The PDK used here is IHP SG13G2 with a modified .lib file: the timing, capacitance and power values were changed, while the .lef, .gds and wire RC files are unchanged. All results below are for the modified .lib, and differ from what the original PDK gives.

### src/rtl/song_reader_if.sv
// Bundle of control, note-player and song-ROM signals around the song reader.
// master = surrounding system (control FSM, note player, ROM); slave = song_reader.
interface song_reader_if #(
  parameter int NOTE_W = 6,
  parameter int DUR_W  = 6,
  parameter int IDX_W  = 5
);
  logic                      play;
  logic                      reset_player;
  logic [1:0]                song;
  logic                      note_done;
  logic [IDX_W+1:0]          rom_addr;
  logic [NOTE_W+DUR_W-1:0]   rom_data;
  logic [NOTE_W-1:0]         note;
  logic [DUR_W-1:0]          duration;
  logic                      new_note;
  logic                      song_done;

  modport master (
    output play, reset_player, song, note_done, rom_data,
    input  rom_addr, note, duration, new_note, song_done
  );

  modport slave (
    input  play, reset_player, song, note_done, rom_data,
    output rom_addr, note, duration, new_note, song_done
  );
endinterface

### src/rtl/song_reader.sv
// Walks the selected song in the synchronous ROM, hands each note to the note
// player with a new_note pulse and reports the end of the song with song_done.
module song_reader #(
  parameter int NOTE_W = 6,
  parameter int DUR_W  = 6,
  parameter int IDX_W  = 5
) (
  input  logic           clk,
  input  logic           reset,
  song_reader_if.slave   bus
);

  typedef enum logic [2:0] {
    S_IDLE,
    S_FETCH,
    S_LATCH,
    S_WAIT,
    S_DONE
  } state_t;

  state_t              r_state;
  logic [IDX_W-1:0]    r_idx;
  logic [NOTE_W-1:0]   r_note;
  logic [DUR_W-1:0]    r_duration;
  logic                r_new_note;
  logic                r_song_done;

  logic [NOTE_W-1:0]   w_rom_note;
  logic [DUR_W-1:0]    w_rom_dur;
  logic                w_last_idx;

  assign w_rom_note = bus.rom_data[NOTE_W+DUR_W-1:DUR_W];
  assign w_rom_dur  = bus.rom_data[DUR_W-1:0];
  assign w_last_idx = &r_idx;

  assign bus.rom_addr  = {bus.song, r_idx};
  assign bus.note      = r_note;
  assign bus.duration  = r_duration;
  assign bus.new_note  = r_new_note;
  assign bus.song_done = r_song_done;

  always_ff @(posedge clk or negedge reset) begin
    if (!reset) begin
      r_state     <= S_IDLE;
      r_idx       <= '0;
      r_note      <= '0;
      r_duration  <= '0;
      r_new_note  <= 1'b0;
      r_song_done <= 1'b0;
    end else begin
      r_new_note  <= 1'b0;
      r_song_done <= 1'b0;
      if (bus.reset_player) begin
        r_state    <= S_IDLE;
        r_idx      <= '0;
        r_note     <= '0;
        r_duration <= '0;
      end else begin
        case (r_state)
          S_IDLE: begin
            if (bus.play) r_state <= S_FETCH;
          end
          // ROM samples the address here; its word is valid in LATCH.
          S_FETCH: r_state <= S_LATCH;
          S_LATCH: begin
            if (w_rom_dur == '0) begin
              r_state <= S_DONE;
            end else begin
              r_note     <= w_rom_note;
              r_duration <= w_rom_dur;
              r_new_note <= 1'b1;
              r_state    <= S_WAIT;
            end
          end
          S_WAIT: begin
            if (bus.note_done) begin
              if (w_last_idx) begin
                r_state <= S_DONE;
              end else begin
                r_idx   <= r_idx + 1'b1;
                r_state <= bus.play ? S_FETCH : S_IDLE;
              end
            end
          end
          S_DONE: begin
            r_song_done <= 1'b1;
            r_idx       <= '0;
            r_state     <= S_IDLE;
          end
          default: r_state <= S_IDLE;
        endcase
      end
    end
  end

endmodule

### src/flat_wrapper.sv
// flat-port wrapper written by rule: the top's interface ports become plain ports
module song_reader_flat 
#(
  parameter int NOTE_W = 6,
  parameter int DUR_W  = 6,
  parameter int IDX_W  = 5
)
  (clk, reset, bus_play, bus_reset_player, bus_song, bus_note_done, bus_rom_data, bus_rom_addr, bus_note, bus_duration, bus_new_note, bus_song_done);
  song_reader_if #(.NOTE_W(NOTE_W), .DUR_W(DUR_W), .IDX_W(IDX_W)) bus_i ();
  input  logic clk;
  input  logic reset;
  input wire logic [$bits(bus_i.play)-1:0] bus_play;
  input wire logic [$bits(bus_i.reset_player)-1:0] bus_reset_player;
  input wire logic [$bits(bus_i.song)-1:0] bus_song;
  input wire logic [$bits(bus_i.note_done)-1:0] bus_note_done;
  input wire logic [$bits(bus_i.rom_data)-1:0] bus_rom_data;
  output wire logic [$bits(bus_i.rom_addr)-1:0] bus_rom_addr;
  output wire logic [$bits(bus_i.note)-1:0] bus_note;
  output wire logic [$bits(bus_i.duration)-1:0] bus_duration;
  output wire logic [$bits(bus_i.new_note)-1:0] bus_new_note;
  output wire logic [$bits(bus_i.song_done)-1:0] bus_song_done;
  assign bus_i.play = bus_play;
  assign bus_i.reset_player = bus_reset_player;
  assign bus_i.song = bus_song;
  assign bus_i.note_done = bus_note_done;
  assign bus_i.rom_data = bus_rom_data;
  assign bus_rom_addr = bus_i.rom_addr;
  assign bus_note = bus_i.note;
  assign bus_duration = bus_i.duration;
  assign bus_new_note = bus_i.new_note;
  assign bus_song_done = bus_i.song_done;
  song_reader #(.NOTE_W(NOTE_W), .DUR_W(DUR_W), .IDX_W(IDX_W)) u_core (.clk(clk), .reset(reset), .bus(bus_i));
endmodule
### config.mk
export PLATFORM = ihp-sg13g2
export DESIGN_NAME = song_reader_flat
export DESIGN_NICKNAME = d
export VERILOG_FILES = /design/src/rtl/song_reader_if.sv /design/src/rtl/song_reader.sv /design/src/flat_wrapper.sv
export SDC_FILE = /design/constraint.sdc
export NUM_CORES = 1
export LEC_CHECK = 0
export BUFFER_PORTS_ARGS = -buffer_cell sg13g2_buf_2
export CORE_UTILIZATION = 35
export DETAILED_ROUTE_END_ITERATION = 8
export LIB_FILES = /design/modified/sg13g2_stdcell_typ_1p20V_25C.lib
export PLACE_DENSITY_LB_ADDON = 0.3
export SLEW_MARGIN = 25
export SYNTH_ARGS = -nofsm -noshare
export SYNTH_HDL_FRONTEND = slang
export SYNTH_SLANG_ARGS = --single-unit
### constraint.sdc
create_clock -name clk -period 1.3 [get_ports clk]
set_input_delay 0.065 -clock clk [delete_from_list [all_inputs] [get_ports clk]]
set_output_delay 0.065 -clock clk [all_outputs]
set_load 0.1 [all_outputs]
### ihp-sg13g2_excerpts/config.mk
# Some lines of ihp-sg13g2/config.mk
# The design's config.mk overrides what is set with ?=.
export DONT_USE_CELLS += \
sg13g2_lgcp_1 \
sg13g2_sighold \
sg13g2_slgcp_1 \
sg13g2_dfrbp_2
export IO_PLACER_V ?= Metal2
export IO_PLACER_H ?= Metal3
export CORE_MARGIN ?= 17.5
export PLACE_DENSITY ?= 0.65
export MIN_ROUTING_LAYER    ?= Metal2
export MAX_ROUTING_LAYER    ?= Metal5
### ihp-sg13g2_excerpts/tech.lef
# Some lines of ihp-sg13g2/lef/sg13g2_tech.lef
LAYER Metal2
  TYPE ROUTING ;
  DIRECTION VERTICAL ;
  PITCH 0.48 ;
  WIDTH 0.20 ;
END Metal2
LAYER Metal3
  TYPE ROUTING ;
  DIRECTION HORIZONTAL ;
  PITCH 0.42 ;
  WIDTH 0.20 ;
END Metal3
LAYER Metal4
  TYPE ROUTING ;
  DIRECTION VERTICAL ;
  PITCH 0.48 ;
  WIDTH 0.20 ;
END Metal4
LAYER Metal5
  TYPE ROUTING ;
  DIRECTION HORIZONTAL ;
  PITCH 0.42 ;
  WIDTH 0.20 ;
END Metal5
# Some lines of ihp-sg13g2/lef/sg13g2_stdcell.lef
SITE CoreSite
  CLASS CORE ;
  SIZE 0.48 BY 3.78 ;
END CoreSite
### ihp-sg13g2_excerpts/setRC.tcl
# Some lines of ihp-sg13g2/setRC.tcl
# Resistance in kohm and capacitance in pF, per um of wire. Final timing uses extracted values instead.
set_layer_rc -layer Metal2 -resistance 2.53519E-03 -capacitance 1.69121E-04
set_layer_rc -layer Metal3 -resistance 1.54329E-03 -capacitance 1.82832E-04
set_layer_rc -layer Metal4 -resistance 6.31424E-04 -capacitance 1.66454E-04
set_layer_rc -layer Metal5 -resistance 6.84051E-04 -capacitance 8.57431E-05
set_wire_rc -signal -resistance 2.07259E-03 -capacitance 1.73072E-04
set_wire_rc -clock -resistance 2.48603E-03 -capacitance 1.44812E-04
### ihp-sg13g2_excerpts/modified/cells.lib
/* modified .lib (not the original values) */
/* Excerpt of the modified library that the flow read. Cells: for some kinds of gate, the type with
   the most instances after synthesis of run 1. Some cells of the worst setup path after synthesis
   of run 1 are included. Some of that path's arcs have their delay table, with only the index
   points near the path's slews and loads. Where several tables fit an arc's edges, the slowest sets
   its delay; tables that set no delay on this path are left out. The other tables are samples, cut
   to their first index points. Everything else is left out. */
/* /design/modified/sg13g2_stdcell_typ_1p20V_25C.lib (modified) */
library (sg13g2_stdcell_typ_1p20V_25C) {
  delay_model : table_lookup;
  capacitive_load_unit (1,pf);
  leakage_power_unit : "1pW";
  time_unit : "1ns";
  voltage_unit : "1V";
  nom_voltage : 1.2;
  power_lut_template (POWER_7x7ds1) {
    variable_1 : input_transition_time;
    variable_2 : total_output_net_capacitance;
  }
  lu_table_template (TIMING_DELAY_7x7ds1) {
    variable_1 : input_net_transition;
    variable_2 : total_output_net_capacitance;
  }
  power_lut_template (passive_POWER_7x1ds1) {
    variable_1 : input_transition_time;
  }
  cell (sg13g2_a21o_1) {
    area : 12.7008;
    pin (X) {
      direction : "output";
      function : "((A1*A2)+B1)";
      timing () {
        related_pin : "A1";
        timing_sense : positive_unate;
        timing_type : combinational;
        when : "!B1";
        cell_rise (TIMING_DELAY_7x7ds1) {
          index_1 ("0.0186, 0.0966, 0.174");
          index_2 ("0.001, 0.0234");
          values ( \
            "0.0912686, 0.17115", \
            "0.131807, 0.211829", \
            "0.160536, 0.241827" \
          );
        }
      }
    }
    pin (A1) {
      direction : "input";
      capacitance : 0.0025817;
    }
    pin (A2) {
      direction : "input";
      capacitance : 0.00266697;
    }
    pin (B1) {
      direction : "input";
      capacitance : 0.00250005;
    }
  }
  cell (sg13g2_a21oi_1) {
    area : 9.072;
    cell_leakage_power : 178.584;
    pin (Y) {
      direction : "output";
      function : "!((A1*A2)+B1)";
    }
    pin (A1) {
      direction : "input";
      capacitance : 0.00286322;
    }
    pin (A2) {
      direction : "input";
      capacitance : 0.00289702;
    }
    pin (B1) {
      direction : "input";
      capacitance : 0.00273438;
    }
  }
  cell (sg13g2_and2_1) {
    area : 9.072;
    cell_leakage_power : 227.056;
    pin (X) {
      direction : "output";
      function : "(A*B)";
      timing () {
        related_pin : "A";
        timing_sense : positive_unate;
        timing_type : combinational;
        cell_rise (TIMING_DELAY_7x7ds1) {
          index_1 ("0.0186, 0.0966");
          index_2 ("0.001, 0.0234, 0.039");
          values ( \
            "0.052375, 0.106715, 0.14124", \
            "0.0778049, 0.132914, 0.167379" \
          );
        }
      }
    }
    pin (A) {
      direction : "input";
      capacitance : 0.00300022;
    }
    pin (B) {
      direction : "input";
      capacitance : 0.00299262;
    }
  }
  cell (sg13g2_buf_2) {
    area : 9.072;
    pin (X) {
      direction : "output";
      function : "A";
      timing () {
        related_pin : "A";
        timing_sense : positive_unate;
        timing_type : combinational;
        cell_rise (TIMING_DELAY_7x7ds1) {
          index_1 ("0.0186, 0.0966");
          index_2 ("0.001, 0.0468");
          values ( \
            "0.0482187, 0.108534", \
            "0.0804172, 0.141662" \
          );
        }
      }
    }
    pin (A) {
      direction : "input";
      capacitance : 0.0031955;
    }
  }
  cell (sg13g2_buf_4) {
    area : 14.5152;
    cell_leakage_power : 371.089;
    pin (X) {
      direction : "output";
      function : "A";
    }
    pin (A) {
      direction : "input";
      capacitance : 0.00451662;
    }
  }
  cell (sg13g2_dfrbpq_1) {
    area : 48.9888;
    cell_leakage_power : 898.508;
    pin (Q) {
      direction : "output";
      function : "IQ";
      timing () {
        related_pin : "CLK";
        timing_sense : non_unate;
        timing_type : rising_edge;
        cell_rise (TIMING_DELAY_7x7ds1) {
          index_1 ("0.0186, 0.0966, 0.174");
          index_2 ("0.108, 0.18");
          values ( \
            "0.415218, 0.59647", \
            "0.449783, 0.63115", \
            "0.472978, 0.654273" \
          );
        }
      }
    }
    pin (CLK) {
      direction : "input";
      capacitance : 0.00310204;
      internal_power () {
        rise_power (passive_POWER_7x1ds1) {
          index_1 ("0.0186, 0.0966, 0.174");
          values ( \
            "0.0160179, 0.0154577, 0.015496" \
          );
        }
      }
    }
    pin (D) {
      direction : "input";
      capacitance : 0.00158997;
    }
    pin (RESET_B) {
      direction : "input";
      capacitance : 0.00569706;
    }
    ff (IQ,IQN) {
      clear : "RESET_B'";
      clocked_on : "CLK";
      next_state : "D";
    }
  }
  cell (sg13g2_inv_1) {
    area : 5.4432;
    cell_leakage_power : 61.7431;
    pin (Y) {
      direction : "output";
      function : "!(A)";
      timing () {
        related_pin : "A";
        timing_sense : negative_unate;
        timing_type : combinational;
        cell_rise (TIMING_DELAY_7x7ds1) {
          index_1 ("0.0186, 0.0966, 0.174");
          index_2 ("0.001, 0.0234, 0.039");
          values ( \
            "0.0289962, 0.119705, 0.180673", \
            "0.0561651, 0.179604, 0.243002", \
            "0.0697376, 0.227052, 0.297844" \
          );
        }
      }
    }
    pin (A) {
      direction : "input";
      capacitance : 0.00275275;
    }
  }
  cell (sg13g2_mux2_1) {
    area : 18.144;
    cell_leakage_power : 224.168;
    pin (X) {
      direction : "output";
      function : "(!S*A0)+(S*A1)";
      timing () {
        related_pin : "A0";
        timing_sense : positive_unate;
        timing_type : combinational;
        cell_rise (TIMING_DELAY_7x7ds1) {
          index_1 ("0.0186, 0.0966, 0.174");
          index_2 ("0.001, 0.0234, 0.039");
          values ( \
            "0.0762072, 0.144328, 0.187146", \
            "0.110464, 0.178905, 0.221816", \
            "0.133775, 0.203078, 0.246127" \
          );
        }
      }
    }
    pin (A0) {
      direction : "input";
      capacitance : 0.00311422;
    }
    pin (A1) {
      direction : "input";
      capacitance : 0.00323076;
    }
    pin (S) {
      direction : "input";
      capacitance : 0.00565635;
    }
  }
  cell (sg13g2_nand2_1) {
    area : 7.2576;
    cell_leakage_power : 80.4331;
    pin (Y) {
      direction : "output";
      function : "!(A*B)";
      internal_power () {
        related_pin : "B";
        rise_power (POWER_7x7ds1) {
          index_1 ("0.0186, 0.0966, 0.174");
          index_2 ("0.001, 0.0234, 0.039");
          values ( \
            "0.00257032, 0.00276473, 0.00273221", \
            "0.00236931, 0.00258536, 0.0025922", \
            "0.0025226, 0.0025041, 0.00255299" \
          );
        }
      }
    }
    pin (A) {
      direction : "input";
      capacitance : 0.00354969;
    }
    pin (B) {
      direction : "input";
      capacitance : 0.00366309;
    }
  }
  cell (sg13g2_nand3_1) {
    area : 9.072;
    pin (Y) {
      direction : "output";
      function : "!(A*B*C)";
      timing () {
        related_pin : "B";
        timing_sense : negative_unate;
        timing_type : combinational;
        cell_fall (TIMING_DELAY_7x7ds1) {
          index_1 ("0.0186, 0.0966, 0.174");
          index_2 ("0.001, 0.0234, 0.039");
          values ( \
            "0.0650441, 0.230144, 0.343606", \
            "0.0967471, 0.272139, 0.386173", \
            "0.117653, 0.310625, 0.42665" \
          );
        }
      }
    }
    pin (A) {
      direction : "input";
      capacitance : 0.00354212;
    }
    pin (B) {
      direction : "input";
      capacitance : 0.00370167;
    }
    pin (C) {
      direction : "input";
      capacitance : 0.00366438;
    }
  }
  cell (sg13g2_nor2_2) {
    area : 10.8864;
    pin (Y) {
      direction : "output";
      function : "!(A+B)";
      timing () {
        related_pin : "A";
        timing_sense : negative_unate;
        timing_type : combinational;
        cell_rise (TIMING_DELAY_7x7ds1) {
          index_1 ("0.174, 0.3294");
          index_2 ("0.001, 0.0234");
          values ( \
            "0.109648, 0.236273", \
            "0.130303, 0.29177" \
          );
        }
      }
    }
    pin (A) {
      direction : "input";
      capacitance : 0.00626759;
    }
    pin (B) {
      direction : "input";
      capacitance : 0.00605267;
    }
  }
  cell (sg13g2_nor2b_1) {
    area : 9.072;
    cell_leakage_power : 199.295;
    pin (Y) {
      direction : "output";
      function : "!(A+!B_N)";
    }
    pin (A) {
      direction : "input";
      capacitance : 0.00315736;
    }
    pin (B_N) {
      direction : "input";
      capacitance : 0.0024472;
    }
  }
  cell (sg13g2_o21ai_1) {
    area : 9.072;
    cell_leakage_power : 240.616;
    pin (Y) {
      direction : "output";
      function : "!((A1+A2)*B1)";
      timing () {
        related_pin : "A1";
        timing_sense : negative_unate;
        timing_type : combinational;
        cell_rise (TIMING_DELAY_7x7ds1) {
          index_1 ("0.0186, 0.0966, 0.174");
          index_2 ("0.001, 0.0234, 0.039");
          values ( \
            "0.0541416, 0.181138, 0.268097", \
            "0.0772321, 0.207386, 0.294574", \
            "0.092246, 0.22985, 0.317357" \
          );
        }
      }
      internal_power () {
        related_pin : "B1";
        rise_power (POWER_7x7ds1) {
          index_1 ("0.0186, 0.0966");
          index_2 ("0.001, 0.0234, 0.039");
          values ( \
            "0.00217494, 0.00283448, 0.00282469", \
            "0.00197797, 0.00253137, 0.00258141" \
          );
        }
      }
    }
    pin (A1) {
      direction : "input";
      capacitance : 0.00320297;
    }
    pin (A2) {
      direction : "input";
      capacitance : 0.00317357;
    }
    pin (B1) {
      direction : "input";
      capacitance : 0.00304915;
    }
  }
  cell (sg13g2_or4_1) {
    area : 14.5152;
    cell_leakage_power : 152.654;
    pin (X) {
      direction : "output";
      function : "(A+B+C+D)";
      timing () {
        related_pin : "D";
        timing_sense : positive_unate;
        timing_type : combinational;
        cell_rise (TIMING_DELAY_7x7ds1) {
          index_1 ("0.0186, 0.0966");
          index_2 ("0.001, 0.0234, 0.039");
          values ( \
            "0.0505791, 0.109021, 0.147281", \
            "0.0832, 0.142458, 0.180864" \
          );
        }
      }
    }
    pin (A) {
      direction : "input";
      capacitance : 0.00248434;
    }
    pin (B) {
      direction : "input";
      capacitance : 0.00239726;
    }
    pin (C) {
      direction : "input";
      capacitance : 0.00236581;
    }
    pin (D) {
      direction : "input";
      capacitance : 0.002287;
    }
  }
}
The following results are with the modified .lib, not the original.
======== Word level (Yosys, flattened, before mapping) ========
Cells that the tools add are included.
cells by class
  add/sub/neg operators ................... 1
  $mul .................................... 0
  divide/modulo/power cells ............... 0
  $lt $le $gt $ge ......................... 0
  equality and inequality tests ........... 8
  shift-type cells ........................ 0
  multiplexer cells ....................... 22
  bitwise operators ....................... 0
  reductions and logical operators ........ 8
operators with widths
  operator               number
  $mux W6                6
  $mux W3                5
  $mux W5                3
  $pmux W3 S4            1
  $pmux W5 S2            1
  $ne A3 B3 Y1 const B   3
  $eq A3 B2 Y1 const B   2
  $logic_not A6 Y1       1
  $mux W1                6
  $add A5 B1 Y5 const B  1
  $reduce_and A5 Y1      1
  $reduce_and A2 Y1      2
  $eq A3 B1 Y1 const B   1
  $eq A3 B3 Y1 const B   1
  $logic_not A3 Y1       1
  $reduce_and A3 Y1      1
  $reduce_bool A3 Y1     1
  $ne A2 B2 Y1 const B   1
  $reduce_bool A2 Y1     1
word-level totals
  flip-flop bits (word level) ............. 22
  bits in latches ......................... 0
  memory bits (writable) .................. 0
  bits in read-only memories .............. 0
  input bits .............................. 19
  output and inout bits ................... 21
  word-level logic and storage cells ...... 45
  memories ................................ 0

======== Depth between registers and ports, before layout ========
Gate-level depths: netlist of run 1.
  depth after elaboration ................. 5
  depth in mapped cells ................... 6
  mapped depth without buffers ............ 5

======== Worst setup path before layout of run 1 ========
OpenSTA, ideal clock, no wires.
  path type ............................... register to register
  start ................................... reg u_core.r_idx[0]
  end ..................................... reg u_core.r_idx[2]
  setup time .............................. 0.122 ns
  data arrival time ....................... 1.303 ns
  required time ........................... 1.178 ns
  setup slack ............................. -0.125 ns
  stages on the path, launching flop included .. 7
  buffers on the path ..................... 1
  clock period less this slack ............ 1.425 ns
  path through ............................ dfrbpq_1 nand3_1 nor2_2 a21o_1 buf_2 or4_1 nand3_1
on the way
  word-level cells in the longest chain between the ends .. 5
  elaborated cells between the ends (all ways) .. 8
  those cells by class .................... add/sub: 1; eq/ne: 1; mux: 4; reduce/logical: 2
RTL lines
  element                 RTL line           text
  from (decl)             song_reader.sv:22  logic [IDX_W-1:0] r_idx;
  from (signal assigned)  song_reader.sv:80  r_idx <= r_idx + 1'b1;
  $add A5 B1 Y5           song_reader.sv:80
  $mux W5                 song_reader.sv:77  if (w_last_idx) begin
  $mux W5                 song_reader.sv:76  if (bus.note_done) begin
  $pmux W5 S2             song_reader.sv:59  case (r_state)
  $mux W5                 song_reader.sv:53  if (bus.reset_player) begin
Several ways; a longest one is shown, not always the timed one. The select of a mux whose other input is x is not followed.
A chain may end at the register's enable or synchronous reset.

======== Worst setup path after layout of run 1 ========
  start ................................... reg u_core.r_state[0]
  end ..................................... reg u_core.r_idx[2]
on the way
  word-level cells in the longest chain between the ends .. 3
  elaborated cells between the ends (all ways) .. 8
  those cells by class .................... eq/ne: 4; mux: 2; reduce/logical: 2
RTL lines
  element                                                 RTL line           text
  from (decl)                                             song_reader.sv:21  state_t r_state;
  from (signal assigned)                                  song_reader.sv:81  r_state <= bus.play ? S_FETCH : S_IDLE;
  $eq A3 B2 Y1 or $eq A3 B3 Y1 (tied branches)            song_reader.sv:59
  $ne A3 B3 Y1 (no line), or another cell as far along    --
  $reduce_and A3 Y1 (no line) or $mux W5 (tied branches)  --
Several ways; a longest one is shown, not always the timed one.

======== Use of the excerpt's cells after synthesis of run 1 ========
cells by type
  cell              number  area (um2)
  dfrbpq_1          22      1077.8
  nand2_1           20      145.2
  o21ai_1           16      145.2
  inv_1             15      81.6
  a21oi_1           4       36.3
  nand3_1           4       36.3
  nor2b_1           4       36.3
  nor2_2            3       32.7
  buf_4             2       29.0
  or4_1             2       29.0
  mux2_1            1       18.1
  a21o_1            1       12.7
  and2_1            1       9.1
  buf_2             1       9.1
  other types (12)  21      217.7
  total             117     1915.9

======== Slew, load and delay along the worst setup path after synthesis of run 1 ========
OpenSTA, ideal clock, no wires.
start of the path
  path type ............................... register to register
  clock arrival at the launching flip-flop .. 0.0000 ns
arcs
  cell      timing arc  edges       slew at the input (ns)  load capacitance (pF)  arc delay (ns)  output arrival (ns)
  dfrbpq_1  CLK->Q      rise->rise  0.0000                  0.1175                 0.4310          0.4310
  nand3_1   A->Y        rise->fall  0.4373                  0.0153                 0.3194          0.7504
  nor2_2    A->Y        fall->rise  0.2610                  0.0088                 0.1720          0.9224
  a21o_1    A1->X       rise->rise  0.1200                  0.0032                 0.1486          1.0710
  buf_2     A->X        rise->rise  0.0393                  0.0223                 0.0849          1.1559
  or4_1     D->X        rise->rise  0.0490                  0.0038                 0.0707          1.2266
  nand3_1   B->Y        rise->fall  0.0358                  0.0016                 0.0765          1.3031
at the end point
  data arrival time ....................... 1.3031 ns
  required time ........................... 1.1782 ns
  setup slack ............................. -0.1249 ns

The following results are with the modified .lib, not the original.
==> metrics.txt, run 1 <==
final hold vios 0; IO buf count 35; Final Setup Violations 0; H-tree depth 2; CP Capture Type register; DRC 0; Metal4 Use GR 0%; remaining global-route overflow 0; Final ANT Viol Nets 0; Final Critical Period roughly 1.2 ns; number of buffer and inverter stages on the critical path 0; num tapcells 0; Overall Global Routing Usage around 4.5%; detailed-router iteration count before antenna repair 4; required time of the worst setup path about 1.4 ns; final wirelength approximately 3700 um; Die X-Extent between 100 and 150 um; Slew Limit Headroom between 90% and 100%; startpoint types register; Root Buffer buf_4; unrepaired setup endpoints after global routing no; grt Metal2 use between 10% and 20%; PnR worst setup slack between 0.1 and 0.15 ns; Setup TNS 0 ns; Top Usage Layer GRT Metal2; drt wl/cell ~22 um; placed cell count 159; die area 0.0119 mm2; share of cells above drive strength 1 approximately a third; Post-Synthesis Cells roughly 120; CP top delay family compound AO/OA/AOI/OAI gates; post-synthesis net count roughly 140; Max Root-Sink Buffers 2; vias in the first global route around 980; Clock Sinks 22; Unique masters post-synth 26; leading area contributor after synthesis dfrbpq_1; nets@finish 187; PwrDens between 900 and 1000 mW/mm2; top post-synthesis cells by area dfrbpq_1 56%, nand2_1 7.6%, o21ai_1 7.6%; Cell Rows 19; share of the synthesized area in the top cell type a little under three fifths; status finished clean; io pins 40; Reg2Reg Depth 5; initial antenna violation count 0; Max Cap Viol 0; clock skew roughly 0.0073 ns; fraction of the yosys area taken by sequential cells a little under three fifths; Worst Tran Pin Value around 0.24 ns; Synth Flop Type dfrbpq_1; initial core utilization 36.3%; largest net degree at the start of global routing 9; Worst path depth 5; final std cells w/o fill 169; pins over their slew limit 0; fin crit share 89.6%; Worst-path clk slew ~0.040 ns; Avg Vias per Cell about 5.5; Max rail drop VDD 7.24 mV; post_cts resized 0; Metal3 usage 7.69%; core area between 0.005 and 0.006 mm2; Achievable Freq about 0.86 GHz; CP max stage delay between 0.2 and 0.3 ns; Hold Crit Class in -> reg; CTS Buf Count 5; worst skew pair latency 0.17 ns; CTS tree built; critical path cell sequence nor2_2, a221oi_1, a21o_1, or4_1, nand3_1; post-CTS setup buffer count 0; DRT iter0 DRCs 60; Avg Cell Area, Syn between 15 and 20 um2; Mapped Area roughly 0.0019 mm2; max-fanout violation count 0; Yosys warnings 1; Die Y roughly 110 um; layout overhead on the synthesized area 25.0%; slowest CP cell a221oi_1; Leakage about 250 nW; hpwl dp between 2000 and 3000 um; Antenna Cells 0; GPL Wtd Cong about 0.51; CP Class reg -> reg; hold-critical path depth 3; Final Cell Area between 0.002 and 0.0025 mm2; CP max FO 6; vias slightly above 900; Setup WS pre-CTS 0.0790 ns; crit path DAT roughly 1.2 ns; synthesis-stage register bit count 22; global-route wire length before repair around 6000 um; post-cts hold buffer count 0; post-place instance area between 0.002 and 0.0025 mm2
==> worst paths after layout <==
kind / slack (ns) / end / from
max: 0.13 / u_core.r_idx[2] / u_core.r_state[0]
min: 0.05 / u_core.bus.note[2] / bus_rom_data[8]
max reg2reg: 0.13 / u_core.r_idx[2] / u_core.r_state[0]
min reg2reg: 0.29 / u_core.bus.note[5] / u_core.bus.note[5]
max in group asynchronous: 0.79 / u_core.bus.note[0] / reset
min in group asynchronous: 0.10 / u_core.bus.song_done / reset
==> synthesized netlist by cell type (all sizes together) (2+ instances only) <==
master / count
nor2: 7
a21oi: 4
inv: 15
dfrbpq: 22
nor4: 2
nand3: 4
nand2: 21
nor3: 4
buf: 5
nand3b: 2
o21ai: 16
or4: 2
nor2b: 4
a22oi: 2
==> layer usage <==
| layer | vias to the layer above | routed length (um) |
|---|---|---|
| Metal5 | - | 0 |
| Metal4 | 0 | 40 |
| Metal3 | 9 | 1800 |
| Metal2 | 418 | 1840 |
| Metal1 | 506 | - |
==> cell usage in the layout (no fill, tap or decap) <==
cell type | netlist | final
nand2_1 | 20 | 20
a21o_1 | 1 | 1
nand3_1 | 4 | 4
or4_1 | 2 | 2
buf_4 | 2 | 6
o21ai_1 | 16 | 16
nor3_1 | 2 | 2
buf_2 | 1 | 38
mux2_1 | 1 | 1
nor3_2 | 2 | 2
or2_1 | 1 | 1
nor4_1 | 2 | 2
a21oi_1 | 4 | 4
nand3b_1 | 2 | 2
buf_1 | 2 | 13
nand4_1 | 1 | 1
nor2b_1 | 4 | 4
dfrbpq_1 | 22 | 19
nor2_2 | 3 | 3
a22oi_1 | 2 | 2
a221oi_1 | 1 | 1
nand2_2 | 1 | 1
nor2_1 | 4 | 4
inv_1 | 15 | 15
dfrbpq_2 | 0 | 3
nand2b_1 | 1 | 1
and2_1 | 1 | 1
==> worst min-delay path, cell delays in order <==
cell and delay [ns]:
buf_2 0.05, nand2_1 0.04, o21ai_1 0.04
==> registers in the layout (all words and copies together) (netlist names) <==
| signal | cells |
|---|---|
| u_core.bus.duration | 6 |
| u_core.bus.note | 6 |
| u_core.bus.song_done | 1 |
| u_core.r_idx | 5 |
| u_core.bus.new_note | 1 |
| u_core.r_state | 3 |
==> per-stage QoR <==
stage          utilization [%]  hold WS (ns)  total power, mW
4_1_cts                   45.1        0.0449             2.23
6_report                  45.4        0.0521             2.22
3_5_place_dp              43.2         0.130             1.92
3_3_place_gp              43.2         0.130             1.92
5_1_grt                   45.4        0.0439             2.29
2_1_floorplan                -         0.129             1.84
==> power breakdown <==
part           switching, mW  internal (mW)
logic                  0.299         0.0987
registers             0.0406           1.47
clock network          0.167          0.150
total                  0.506           1.71
==> cells by family (layout without fill, tap and decap cells) <==
group	after synthesis	count (layout)	share of synthesized area (%)
AND/OR/NAND/NOR	50	50	23.8
AO/OA/AOI/OAI	24	24	12.0
flip-flops	22	22	56.3
buffers and inverters	20	72	7.01
multiplexers	1	1	0.947
==> final cells by class <==
cell class | instances | area [um2]
timing repair buffer | 49 | 428
sequential | 22 | 1080
inverter | 15 | 81.6
fill | 341 | 2880
clock buffer | 8 | 98.0
multi-input combinational | 75 | 704
Note: power is estimated with default switching activity, not from simulation.
==> run 2: changes to the inputs <==
Settings changed: CELL_PAD_IN_SITES_DETAIL_PLACEMENT set to 1, CELL_PAD_IN_SITES_GLOBAL_PLACEMENT set to 1.
The following results are with the modified .lib, not the original.
==> run 2 against run 1 <==
Against the previous run: register-to-register slack worse by 0.09 ns; first-iteration DRC count down 37%; wire length up 16%; final cell count down 1.2%; critical path depth unchanged; sequential power about the same; power up 0.34%; critical path type unchanged; fmax down 7.2%; non-clock buffer count down 2; combinational power about the same.
==> metrics.txt, run 2 (synthesis gave the netlist of run 1 again) <==
status finished clean; Metal4 WL 53 um (+33%); Hold Crit Class in -> reg; post-cts hold buffer count 0 (unchanged); combinational share of power 17.9% (about the same); Sw Share 23.1% (+0.34 points); CP Class reg -> reg; max-fanout violation count 0 (unchanged); GPL Wtd Cong 0.509 (-0.64%); Max Root-Sink Buffers 2 (unchanged); CP top delay family simple AND/OR/NAND/NOR gates; fin crit share 96.6% (+6.9 points); critical path cell sequence inv_1, nor4_1, a21o_2, or4_1, nand3_1; Max Cap Viol 0 (unchanged); WL Metal2 2300 um (+25%); vias in the first global route 1005 (+2.3%); most frequent cells in the layout 38 x buf_2, 20 x nand2_1, 19 x dfrbpq_1; largest net degree at the start of global routing 9 (unchanged); Avg Vias per Cell 5.51 (-0.10%); drt wl/cell 25.5 um (+17%); DRC 0 (unchanged); Die Y 109 um (unchanged); IO buf count 35 (unchanged); core area 0.00527 mm2 (unchanged); Clock Sinks 22 (unchanged); Min Hold Slack 0.0492 ns (-0.00288 ns); CTS tree built; fill cell count 390 (+14%); layout overhead on the synthesized area 24.0%; CP max FO 7 (+1); detailed-router iteration count before antenna repair 4 (unchanged); number of buffer and inverter stages on the critical path 1 (+1); Slew Limit Headroom 88.6% (-1.8 points); Final Setup Violations 0 (unchanged); utilization after layout 45.0% (-0.38 points); Max rail drop VDD 3.60 mV (-50%); Final ANT Viol Nets 0 (unchanged); io pins 40 (unchanged); Worst Tran Pin Value 0.286 ns (+0.0446 ns); DRT iter0 DRCs 38 (-37%); CP max stage delay 0.32 ns (+0.05 ns); H-tree depth 2 (unchanged); global-route wire length before repair 6700 um (+14%); CTS Buf Count 5 (unchanged); CP Capture Type register; Power Internal 1.71 mW (about the same); Achievable Freq 0.796 GHz (-7.2%); share of cells above drive strength 1 31.7% (+0.38 points); startpoint types register; Cell Rows 19 (unchanged); Clk network pwr share 14.1% (-0.2 points); Antenna Cells 0 (unchanged); final wirelength 4260 um (+16%); most common library cell in the layout ignoring fill and taps buf_2; initial core utilization 36.3% (unchanged); num tapcells 0 (unchanged); worst skew pair latency 0.17 ns (about the same); remaining global-route overflow 0 (unchanged); crit path DAT 1.30 ns (+0.09 ns); initial antenna violation count 0 (unchanged); vias 921 (-1.3%); required time of the worst setup path 1.35 ns (about the same); die area 0.0119 mm2 (unchanged); final hold vios 0 (unchanged); Sw Pwr 0.516 mW (+1.8%); Worst-path clk slew 0.04 ns (about the same); hpwl dp 3340 um (+15%); sequential power share 68.0% (+0.2 points); Overall Global Routing Usage 5.14% (+0.63 points); Root Buffer buf_4; PwrDens 938 mW/mm2 (+1.2%); slowest CP cell nor4_1; pins over their slew limit 0 (unchanged); Setup TNS 0 ns (unchanged); clock skew 0.00619 ns (-0.00115 ns); Die X-Extent 109 um (unchanged); nets@finish 185 (-1.1%); Leakage 233 nW (-7.3%); unrepaired setup endpoints after global routing yes; Final Critical Period 1.26 ns (+0.0903 ns); WL Metal3 1910 um (+6.1%)
-- run 2: cell types whose count changed in the layout (fill, tap and decap cells not counted) --
cell and change:
buf_4 -1, buf_1 -1, a21o_2 +1, a21o_1 -1
-- run 2: final cells by class --
class	count	area (um2)	share of cell area, %
Timing Repair Buffer	47	406	17.1
Multi-Input combinational cell	75	706	29.7
Clock buffer	8	98.0	4.13
Inverter	15	81.6	3.44
Sequential cell	22	1080	45.6
-- run 2: power by group through the flow --
stage	clock network (mW)	registers (mW)	logic (mW)
2_1_floorplan	0	1.72	0.112
3_3_place_gp	0	1.52	0.392
3_5_place_dp	0	1.53	0.399
4_1_cts	0.331	1.51	0.401
5_1_grt	0.357	1.52	0.423
6_report	0.314	1.51	0.400
-- run 2: worst paths after layout --
check,from,end,cells after the start,slack [ns]
setup / recovery,u_core.r_state[0],u_core.r_idx[2],5,0.04
hold / removal,bus_rom_data[9],u_core.bus.note[3],3,0.05
setup reg to reg,u_core.r_state[0],u_core.r_idx[2],5,0.04
hold reg to reg,u_core.bus.note[5],u_core.bus.note[5],2,0.29
max in group asynchronous,reset,u_core.bus.duration[2],2,0.91
min in group asynchronous,reset,u_core.r_idx[3],1,0.12
-- run 2: timing repair --
action,in CTS,in global routing
setup buffers,0,2
setup endpoints to repair,0,10
resized for setup,0,1
-- run 2: per-stage QoR --
stage	cell area (um2)	worst slack [ns]	std cells	power, mW
2_1_floorplan	1920	0.0858	117	1.84
3_5_place_dp	2260	0.0890	157	1.93
4_1_cts	2360	0.0698	165	2.24
3_3_place_gp	2260	0.167	157	1.92
5_1_grt	2380	-0.0643	167	2.30
6_report	2380	0.0444	167	2.23
-- run 2: per-layer routing --
metal	share of wire, %	GRT usage, %	vias to the layer above
Metal1	-	-	503
Metal5	0	0	-
Metal2	54	13.0	407
Metal4	1.2	0	0
Metal3	45	8.23	11
-- run 2: tightest hold or removal path, cell delays in order --
cell and delay (ns):
buf_2 0.05, nand2_1 0.04, o21ai_1 0.03
